`src/rtl/clk_div_pkg.sv`:
```
// rtl/clk_div_pkg.sv - shared constants and helpers for the clock divider bank
//
// Purpose: default bank geometry and the channel-index width function used to
//          size the div_ch port.
// Ports:   none (package).
package clk_div_pkg;

   localparam int DEF_NUM_CH      = 4;
   localparam int DEF_CNT_W       = 26;
   localparam int DEF_DEFAULT_DIV = 20_000_000;

   // Channel index width; kept at least 1 bit so a single-channel bank still has a port.
   function automatic int ch_idx_w(input int num_ch);
      return (num_ch > 1) ? $clog2(num_ch) : 1;
   endfunction

endpackage

```
`src/rtl/clk_div_ch.sv`:
```
// rtl/clk_div_ch.sv - single divider channel with glitch-free divisor update
//
// Purpose: counts up to div_act-1, emits a registered one-cycle tick on wrap and
//          toggles div_clk on every tick. New divisors are staged in div_pend
//          while running and taken on the next wrap or sync.
// Ports:   clk, rst_n    - clock, synchronous active-low reset
//          en            - run enable (hold when low)
//          load/load_val - validated divisor write for this channel
//          sync          - realign: clear count, force div_clk low
//          tick, div_clk - registered outputs
module clk_div_ch
   import clk_div_pkg::*;
#(
   parameter int CNT_W       = DEF_CNT_W,
   parameter int DEFAULT_DIV = DEF_DEFAULT_DIV
) (
   input  logic             clk,
   input  logic             rst_n,
   input  logic             en,
   input  logic             load,
   input  logic [CNT_W-1:0] load_val,
   input  logic             sync,
   output logic             tick,
   output logic             div_clk
);

   localparam logic [CNT_W-1:0] RST_DIV = CNT_W'(DEFAULT_DIV);
   localparam logic [CNT_W-1:0] ONE     = {{(CNT_W-1){1'b0}}, 1'b1};

   logic [CNT_W-1:0] cnt, cnt_nxt;
   logic [CNT_W-1:0] div_act, act_nxt;
   logic [CNT_W-1:0] div_pend, pend_nxt;
   logic             pend_valid, pv_nxt;
   logic             tick_nxt, dclk_nxt;

   always_comb begin
      cnt_nxt  = cnt;
      act_nxt  = div_act;
      pend_nxt = div_pend;
      pv_nxt   = pend_valid;
      tick_nxt = 1'b0;
      dclk_nxt = div_clk;

      // Load first: a stopped channel takes the divisor at once, a running one stages it.
      if (load) begin
         if (en) begin
            pend_nxt = load_val;
            pv_nxt   = 1'b1;
         end else begin
            act_nxt = load_val;
            cnt_nxt = '0;
            pv_nxt  = 1'b0;
         end
      end

      // A load landing on the wrap cycle is promoted by that same wrap.
      if (en) begin
         if (cnt == div_act - ONE) begin
            cnt_nxt  = '0;
            tick_nxt = 1'b1;
            dclk_nxt = ~div_clk;
            if (pv_nxt) begin
               act_nxt = pend_nxt;
               pv_nxt  = 1'b0;
            end
         end else begin
            cnt_nxt = cnt + ONE;
         end
      end

      // Sync overrides counting and sees the divisor staged above.
      if (sync) begin
         cnt_nxt  = '0;
         dclk_nxt = 1'b0;
         tick_nxt = 1'b0;
         if (pv_nxt) begin
            act_nxt = pend_nxt;
            pv_nxt  = 1'b0;
         end
      end
   end

   always_ff @(posedge clk) begin
      if (!rst_n) begin
         cnt        <= '0;
         div_act    <= RST_DIV;
         div_pend   <= RST_DIV;
         pend_valid <= 1'b0;
         tick       <= 1'b0;
         div_clk    <= 1'b0;
      end else begin
         cnt        <= cnt_nxt;
         div_act    <= act_nxt;
         div_pend   <= pend_nxt;
         pend_valid <= pv_nxt;
         tick       <= tick_nxt;
         div_clk    <= dclk_nxt;
      end
   end

endmodule

```
`src/rtl/clk_div_bank.sv`:
```
// rtl/clk_div_bank.sv - bank of independent programmable clock dividers
//
// Purpose: NUM_CH divider channels sharing one load port and one sync strobe.
//          Invalid loads (zero divisor or out-of-range channel) are dropped and
//          flagged on load_err one cycle later.
// Ports:   clk, rst_n              - clock, synchronous active-low reset
//          en[NUM_CH]              - per-channel run enable
//          div_load/div_ch/div_val - divisor write strobe, target, value
//          sync                    - realign all channels
//          tick[NUM_CH]            - one-cycle pulse at terminal count
//          div_clk[NUM_CH]         - square-wave data outputs
//          load_err                - rejected-load pulse
module clk_div_bank
   import clk_div_pkg::*;
#(
   parameter int NUM_CH      = DEF_NUM_CH,
   parameter int CNT_W       = DEF_CNT_W,
   parameter int DEFAULT_DIV = DEF_DEFAULT_DIV
) (
   input  logic                          clk,
   input  logic                          rst_n,
   input  logic [NUM_CH-1:0]             en,
   input  logic                          div_load,
   input  logic [ch_idx_w(NUM_CH)-1:0]   div_ch,
   input  logic [CNT_W-1:0]              div_val,
   input  logic                          sync,
   output logic [NUM_CH-1:0]             tick,
   output logic [NUM_CH-1:0]             div_clk,
   output logic                          load_err
);

   logic div_ok;
   logic load_ok;

   assign div_ok  = (div_val != '0) && (int'(div_ch) < NUM_CH);
   assign load_ok = div_load && div_ok;

   for (genvar i = 0; i < NUM_CH; i++) begin : g_ch
      clk_div_ch #(
         .CNT_W       (CNT_W),
         .DEFAULT_DIV (DEFAULT_DIV)
      ) u_ch (
         .clk      (clk),
         .rst_n    (rst_n),
         .en       (en[i]),
         .load     (load_ok && (int'(div_ch) == i)),
         .load_val (div_val),
         .sync     (sync),
         .tick     (tick[i]),
         .div_clk  (div_clk[i])
      );
   end

   always_ff @(posedge clk) begin
      if (!rst_n) begin
         load_err <= 1'b0;
      end else begin
         load_err <= div_load && !div_ok;
      end
   end

endmodule

```
`config.mk`:
```
export PLATFORM = ihp-sg13g2
export DESIGN_NAME = clk_div_bank
export DESIGN_NICKNAME = d
export VERILOG_FILES = /design/src/rtl/clk_div_pkg.sv /design/src/rtl/clk_div_ch.sv /design/src/rtl/clk_div_bank.sv
export SDC_FILE = /design/constraint.sdc
export NUM_CORES = 1
export LEC_CHECK = 0
export ABC_AREA = 1
export BUFFER_PORTS_ARGS = -buffer_cell sg13g2_buf_4
export CAP_MARGIN = 20
export CORE_UTILIZATION = 39
export DETAILED_ROUTE_END_ITERATION = 8
export GPL_ROUTABILITY_DRIVEN = 0
export PLACE_DENSITY = 0.52
export SLEW_MARGIN = 20
export SYNTH_ARGS = -nofsm -noshare
export SYNTH_HDL_FRONTEND = slang
export SYNTH_HIERARCHICAL = 1
export SYNTH_SLANG_ARGS = --single-unit
```
`constraint.sdc`:
```
create_clock -name clk -period 4.2 [get_ports clk]
set_input_delay 0.84 -clock clk [delete_from_list [all_inputs] [get_ports clk]]
set_output_delay 0.84 -clock clk [all_outputs]
set_load 0.005 [all_outputs]
```
==> metrics.txt, run 1 <==
status=completed; Worst EP arrival=3.91 ns; clk slew on worst S/H paths=0.03 ns; chip height=339 um; actual slew at the worst max-slew pin=0.355 ns; max-fanout violation count=0; Fmax=266 MHz; grt ovf=0; Buffers & Inverters on Critical Path=12; Pwr per Cell Area=187 nW/um2; die area=115,000 um2; Seq/Total Area, Yosys=0.441; DR iter-0 viols=706; clock latency on the worst-skew pair=0.28 ns; Die Wd=339 um; CTS tree=done; Final Instance Area=41,700 um2; Cell Count, Final, Fillers Out=3,121; first-pass GRT wire length=110,000 um; leakage=3290 nW; Final ANT Viol Nets=0; Critical Path Sink Type=flop; Clock Sinks=325; Nets=3,151; drc violations=0; critical path's slowest cell=nor4_2; relative slew slack=0.858; RSZ-0062 raised after global routing=no; Final Slew Violations=0; share of cells above drive strength 1=0.114; Avg Cell Area, Syn=13.7 um2; cells after synthesis=2,634; wire length after detailed routing=70,100 um; Total GRT Usage=0.0793; Metal3 WL post-DR=31,300 um; kind of cell adding the most delay to the critical path=simple AND/OR/NAND/NOR gates; Crit Path Max Fanout=5; PortBufs=44; number of top-level pins=45; Tap Cells=0; Critical Path RT=4.35 ns; hpwl dp=55,000 um; worst hold-check path type=reg -> reg; Post-Syn Area=36,100 um2; core outline area=91,900 um2; Initial Util=0.393; Metal4 WL=1170 um; vias in the first global route=17,203; Final Hold Fails=0; Period Utilization, post-route=0.895; CTS Buf Count=50; initial antenna violation count=0; Distinct cells, synth=30; Post-Place Cell Area=39,000 um2; Cells after DPL=3,063; DRT Pass-1 Iters=4; vias=17,062; yosys warns=7; area grow syn2layout=15.4%; Clock Path Buffers=3; WL/cell=22.5 um; VDD IR max=0.00651 V; Setup CP Type=in -> reg; startpoint types=input port; CP max stage delay=0.18 ns; Clock Skew=0.00554 ns; Seq cells post-synth=325; setup TNS=0 ns; Pwr Total=0.00779 W; Root Buffer=buf_16; Max-cap violations=0; Site Rows=80; Metal2 WL=37,600 um; Final setup viols=0; H-tree depth=3; post-layout min period=3.76 ns; largest net degree at the start of global routing=9; n_diodes=0; vias per inst=5.47
==> cell type report <==
class | count | area, um2
Fill cell | 5776 | 50200
Multi-Input combinational cell | 1917 | 17300
Sequential cell | 325 | 15900
Clock buffer | 58 | 2610
Tie cell | 325 | 2360
Timing Repair Buffer | 225 | 1960
Inverter | 271 | 1490
==> state kept, by name, summed over array words and instances (netlist names) <==
signal,count
g_ch.u_ch/tick,4
g_ch.u_ch/div_clk,4
g_ch.u_ch/pend_valid,4
g_ch.u_ch/div_act,104
g_ch.u_ch/cnt,104
load_err,1
g_ch.u_ch/div_pend,104
==> cells in the mapped netlist (all sizes together) <==
cell type	count	area, um2
nor3	61	757
xor2	12	174
nand3	308	2790
nor2	431	3380
and3	1	12.7
a21oi	128	1340
nor2b	4	36.3
nor4	76	827
nand4	36	392
o21ai	88	798
nand2b	85	777
xnor2	76	1100
inv	271	1490
nand3b	4	50.8
nand2	595	4700
tiehi	5	36.3
dfrbpq	325	15900
mux2	4	72.6
and2	8	72.6
buf	116	1370
==> layout by cell type, fill, tap and decap left out, drive strengths merged <==
cell and instances:
nand3b 4, and3 1, tiehi 325, nor4 76
nor2b 4, a21oi 128, nand2b 85, dfrbpq 325
nand3 308, and2 8, nor3 61, inv 271
o21ai 88, mux2 4, nand2 595, xnor2 76
nand4 36, xor2 12, buf 283, nor2 431
==> layer usage <==
layer   GRT usage  share of wire
Metal2      0.191           0.54
Metal3      0.131           0.45
Metal4   0.000622          0.017
Metal5          0        0.00013
==> timing repair <==
action / 4_1_cts / 5_1_grt
setup buffers: 0 / 0
resized for setup: 0 / 6
hold buffers: 0 / 0
endpoints found under the setup margin: 0 / 9
==> power by group <==
part	total, W	switching, W	internal, W
combinational	0.000528	0.000348	0.000179
sequential	0.00428	0.0000426	0.00424
clock	0.00298	0.000991	0.00199
==> worst paths after layout <==
check | depth (start not counted) | endpoint | start | slack, ns
setup / recovery | 36 | g_ch[2].u_ch/cnt[24]$_SDFFE_PP0P_ | div_val[8] | 0.44
hold / removal | 2 | g_ch[2].u_ch/cnt[22]$_SDFFE_PP0P_ | g_ch[2].u_ch/cnt[22]$_SDFFE_PP0P_ | 0.30
setup reg to reg | 20 | g_ch[3].u_ch/div_act[24]$_SDFF_PN1_ | g_ch[3].u_ch/div_act[0]$_SDFF_PN0_ | 0.53
hold reg to reg | 2 | g_ch[2].u_ch/cnt[22]$_SDFFE_PP0P_ | g_ch[2].u_ch/cnt[22]$_SDFFE_PP0P_ | 0.30
==> cell families (layout without fill, tap and decap cells) <==
group,after synthesis,after routing,synth area share
and+or+nand+nor,1609,1609,0.382
buffers and inverters,387,554,0.0792
DFF,325,325,0.441
AOI/OAI and AO/OA,216,216,0.0591
xor gates and xnor gates,88,88,0.0354
other,5,325,0.00101
muxes,4,4,0.00201
==> per-stage QoR <==
step                hold WS (ns)   util  setup WS [ns]
floorplan                  0.279      -          0.682
detailed placement         0.294  0.425         -0.162
CTS                        0.301  0.453          0.127
finish                     0.301  0.454          0.442
global placement           0.294  0.425         -0.128
global route               0.323  0.454         0.0262
==> worst min-delay path: cells and delay by family (launching register included) <==
kind | cells | cell delay, ns
compound gates | 1 | 0.05
flops | 1 | 0.18
simple gates | 1 | 0.04
Note: power is estimated with default switching activity, not from simulation.
==> run 2: changes to the inputs <==
--- a/config.mk
+++ b/config.mk
@@ -13,4 +13,5 @@
 export GPL_ROUTABILITY_DRIVEN = 0
 export PLACE_DENSITY = 0.52
+export SKIP_CTS_REPAIR_TIMING = 1
 export SLEW_MARGIN = 20
 export SYNTH_ARGS = -nofsm -noshare
==> constraint.sdc (replaced) <==
create_clock -name clk -period 4.2 [get_ports clk]
set_input_delay 0.21 -clock clk [delete_from_list [all_inputs] [get_ports clk]]
set_output_delay 0.21 -clock clk [all_outputs]
set_load 0.005 [all_outputs]
==> run 2 against run 1 <==
Net effect:
- global-route usage rose by 0.072 points
- clock power hardly changed
- wire length up 0.96%
- power increased by 0.13%
- final cell count down 0.19%
- utilization is 0.11 points lower
- sequential power barely moved
- via count fell by 1.2%
==> metrics.txt, run 2 (same netlist as run 1, synthesis figures left out) <==
PortBufs=44 (unchanged); most frequent cells in the layout=nand2_1, nor2_1, dfrbpq_1, tiehi, nand3_1 (unchanged); Initial Util=0.393 (unchanged); area occupied by multi-input gates=17,300 um2 (about the same); Final ANT Viol Nets=0 (unchanged); Critical Path Sink Type=flop (unchanged); Root Buffer=buf_16 (unchanged); biggest registers after layout=g_ch.u_ch/cnt: 104 flops, g_ch.u_ch/div_act: 104 flops, g_ch.u_ch/div_pend: 104 flops (unchanged); Metal3 WL post-DR=31,100 um (was 31,300 um); Final Instance Area=41,600 um2 (was 41,700 um2); Final Slew Violations=0 (unchanged); grt ovf=0 (unchanged); clock latency on the worst-skew pair=0.29 ns (was 0.28 ns); pre-CTS setup slack=0.493 ns (was -0.162 ns); VDD IR max=0.0144 V (was 0.00651 V); Worst EP arrival=3.78 ns (was 3.91 ns); FILL cells=5,657 (was 5,776); Pwr per Cell Area=188 nW/um2 (was 187 nW/um2); vias=16,857 (was 17,062); Total GRT Usage=0.0800 (was 0.0793); Fmax=276 MHz (was 266 MHz); area grow syn2layout=15.1% (was 15.4%); Clock Sinks=325 (unchanged); Final Hold Fails=0 (unchanged); number of top-level pins=45 (unchanged); Crit Path Max Fanout=8 (was 5); status=completed (unchanged); Clock Path Buffers=3 (unchanged); Die Wd=339 um (unchanged); utilization after layout=0.452 (was 0.454); Tap Cells=0 (unchanged); Final setup viols=0 (unchanged); wire length after detailed routing=70,700 um (was 70,100 um); largest net degree at the start of global routing=9 (unchanged); Max-cap violations=0 (unchanged); Clock Skew=0.00753 ns (was 0.00554 ns); setup TNS=0 ns (unchanged); RSZ-0062 raised after global routing=no (unchanged); H-tree depth=3 (unchanged); clk slew on worst S/H paths=0.03 ns (about the same); Post-Place Cell Area=39,000 um2 (about the same); n_diodes=0 (unchanged); worst hold-check path type=in -> reg (was reg -> reg); vias per inst=5.41 (was 5.47); kind of cell adding the most delay to the critical path=simple AND/OR/NAND/NOR gates (unchanged); most common cell after layout, fill and taps aside=nand2_1 (unchanged); post-layout min period=3.62 ns (was 3.76 ns); vias in the first global route=17,153 (was 17,203); Final WS setup=0.581 ns (was 0.442 ns); critical path's slowest cell=nand4_1 (was nor4_2); Metal4 WL=1480 um (was 1170 um); share of cells above drive strength 1=0.111 (was 0.114); Metal2 WL=38,100 um (was 37,600 um); startpoint types=flop (was input port); first-pass GRT wire length=111,000 um (was 110,000 um); actual slew at the worst max-slew pin=0.395 ns (was 0.355 ns); DR iter-0 viols=794 (was 706); worst-path cell chain=nor2_2, nand4_1, nor3_2, nand4_1, nor3_2, nand4_1, nor3_2, nand4_1, nor3_2, nand4_1, xnor2_1, nor3_2, nand3_1, nand2_2, nand2_2, buf_1, buf_1, nor2_1, nor2_1, nand3_1; CP max stage delay=0.27 ns (was 0.18 ns); DRT Pass-1 Iters=5 (was 4); Critical Path RT=4.36 ns (was 4.35 ns); chip height=339 um (unchanged); register area=15,900 um2 (unchanged); WL/cell=22.7 um (was 22.5 um); Setup CP Type=reg -> reg (was in -> reg); CTS Buf Count=50 (unchanged); drc violations=0 (unchanged); relative slew slack=0.843 (was 0.858); die area=115,000 um2 (unchanged); CTS tree=done (unchanged); max-fanout violation count=0 (unchanged); Period Utilization, post-route=0.862 (was 0.895); core outline area=91,900 um2 (unchanged); Site Rows=80 (unchanged); Nets=3,145 (was 3,151); leakage=3330 nW (was 3290 nW); hpwl dp=55,600 um (was 55,000 um); Buffers & Inverters on Critical Path=2 (was 12); initial antenna violation count=0 (unchanged)
run 2: changes by cell type in the layout (fill, tap and decap cells not counted):
cell	previous run	this run
nor4_1	71	76
buf_1	177	175
buf_2	4	0
nor4_2	5	0
run 2: final timing paths:
| check | start | to | cells after the start | slack (ns) |
|---|---|---|---|---|
| setup / recovery | g_ch[0].u_ch/div_act[0]$_SDFF_PN0_ | g_ch[0].u_ch/div_act[13]$_SDFF_PN1_ | 20 | 0.58 |
| hold / removal | div_load | load_err$_SDFF_PN0_ | 2 | 0.13 |
| setup reg to reg | g_ch[0].u_ch/div_act[0]$_SDFF_PN0_ | g_ch[0].u_ch/div_act[13]$_SDFF_PN1_ | 20 | 0.58 |
| hold reg to reg | g_ch[2].u_ch/cnt[22]$_SDFFE_PP0P_ | g_ch[2].u_ch/cnt[22]$_SDFFE_PP0P_ | 2 | 0.30 |
run 2: metal layers:
metal,part of all wire,track usage
Metal5,0,0
Metal4,0.021,0.00220
Metal2,0.54,0.194
Metal3,0.44,0.130
run 2: cell type report:
| type | instances | area share |
|---|---|---|
| inverter | 271 | 0.0358 |
| multi-input combinational | 1917 | 0.416 |
| tie | 325 | 0.0567 |
| sequential | 325 | 0.383 |
| timing repair buffer | 219 | 0.0459 |
| clock buffer | 58 | 0.0628 |
run 2: power by group:
part           internal [W]  switching, W
clock               0.00199      0.000998
sequential          0.00424     0.0000455
combinational      0.000178      0.000350
total               0.00640       0.00139
run 2: through the flow:
step	std cells	hold WS [ns]	power (W)
2_1_floorplan	2954	0.279	0.00469
3_3_place_gp	3057	0.292	0.00483
3_5_place_dp	3057	0.296	0.00484
4_1_cts	3115	0.0688	0.00786
5_1_grt	3115	0.0689	0.00805
6_report	3115	0.128	0.00780
run 2: worst register-to-register path: cells and delay by family (launching register included):
| kind | cells | stage delay, ns |
|---|---|---|
| buffers and inverters | 2 | 0.39 |
| AND/OR/NAND/NOR | 17 | 2.73 |
| XOR/XNOR | 1 | 0.14 |
| flip-flops | 1 | 0.23 |
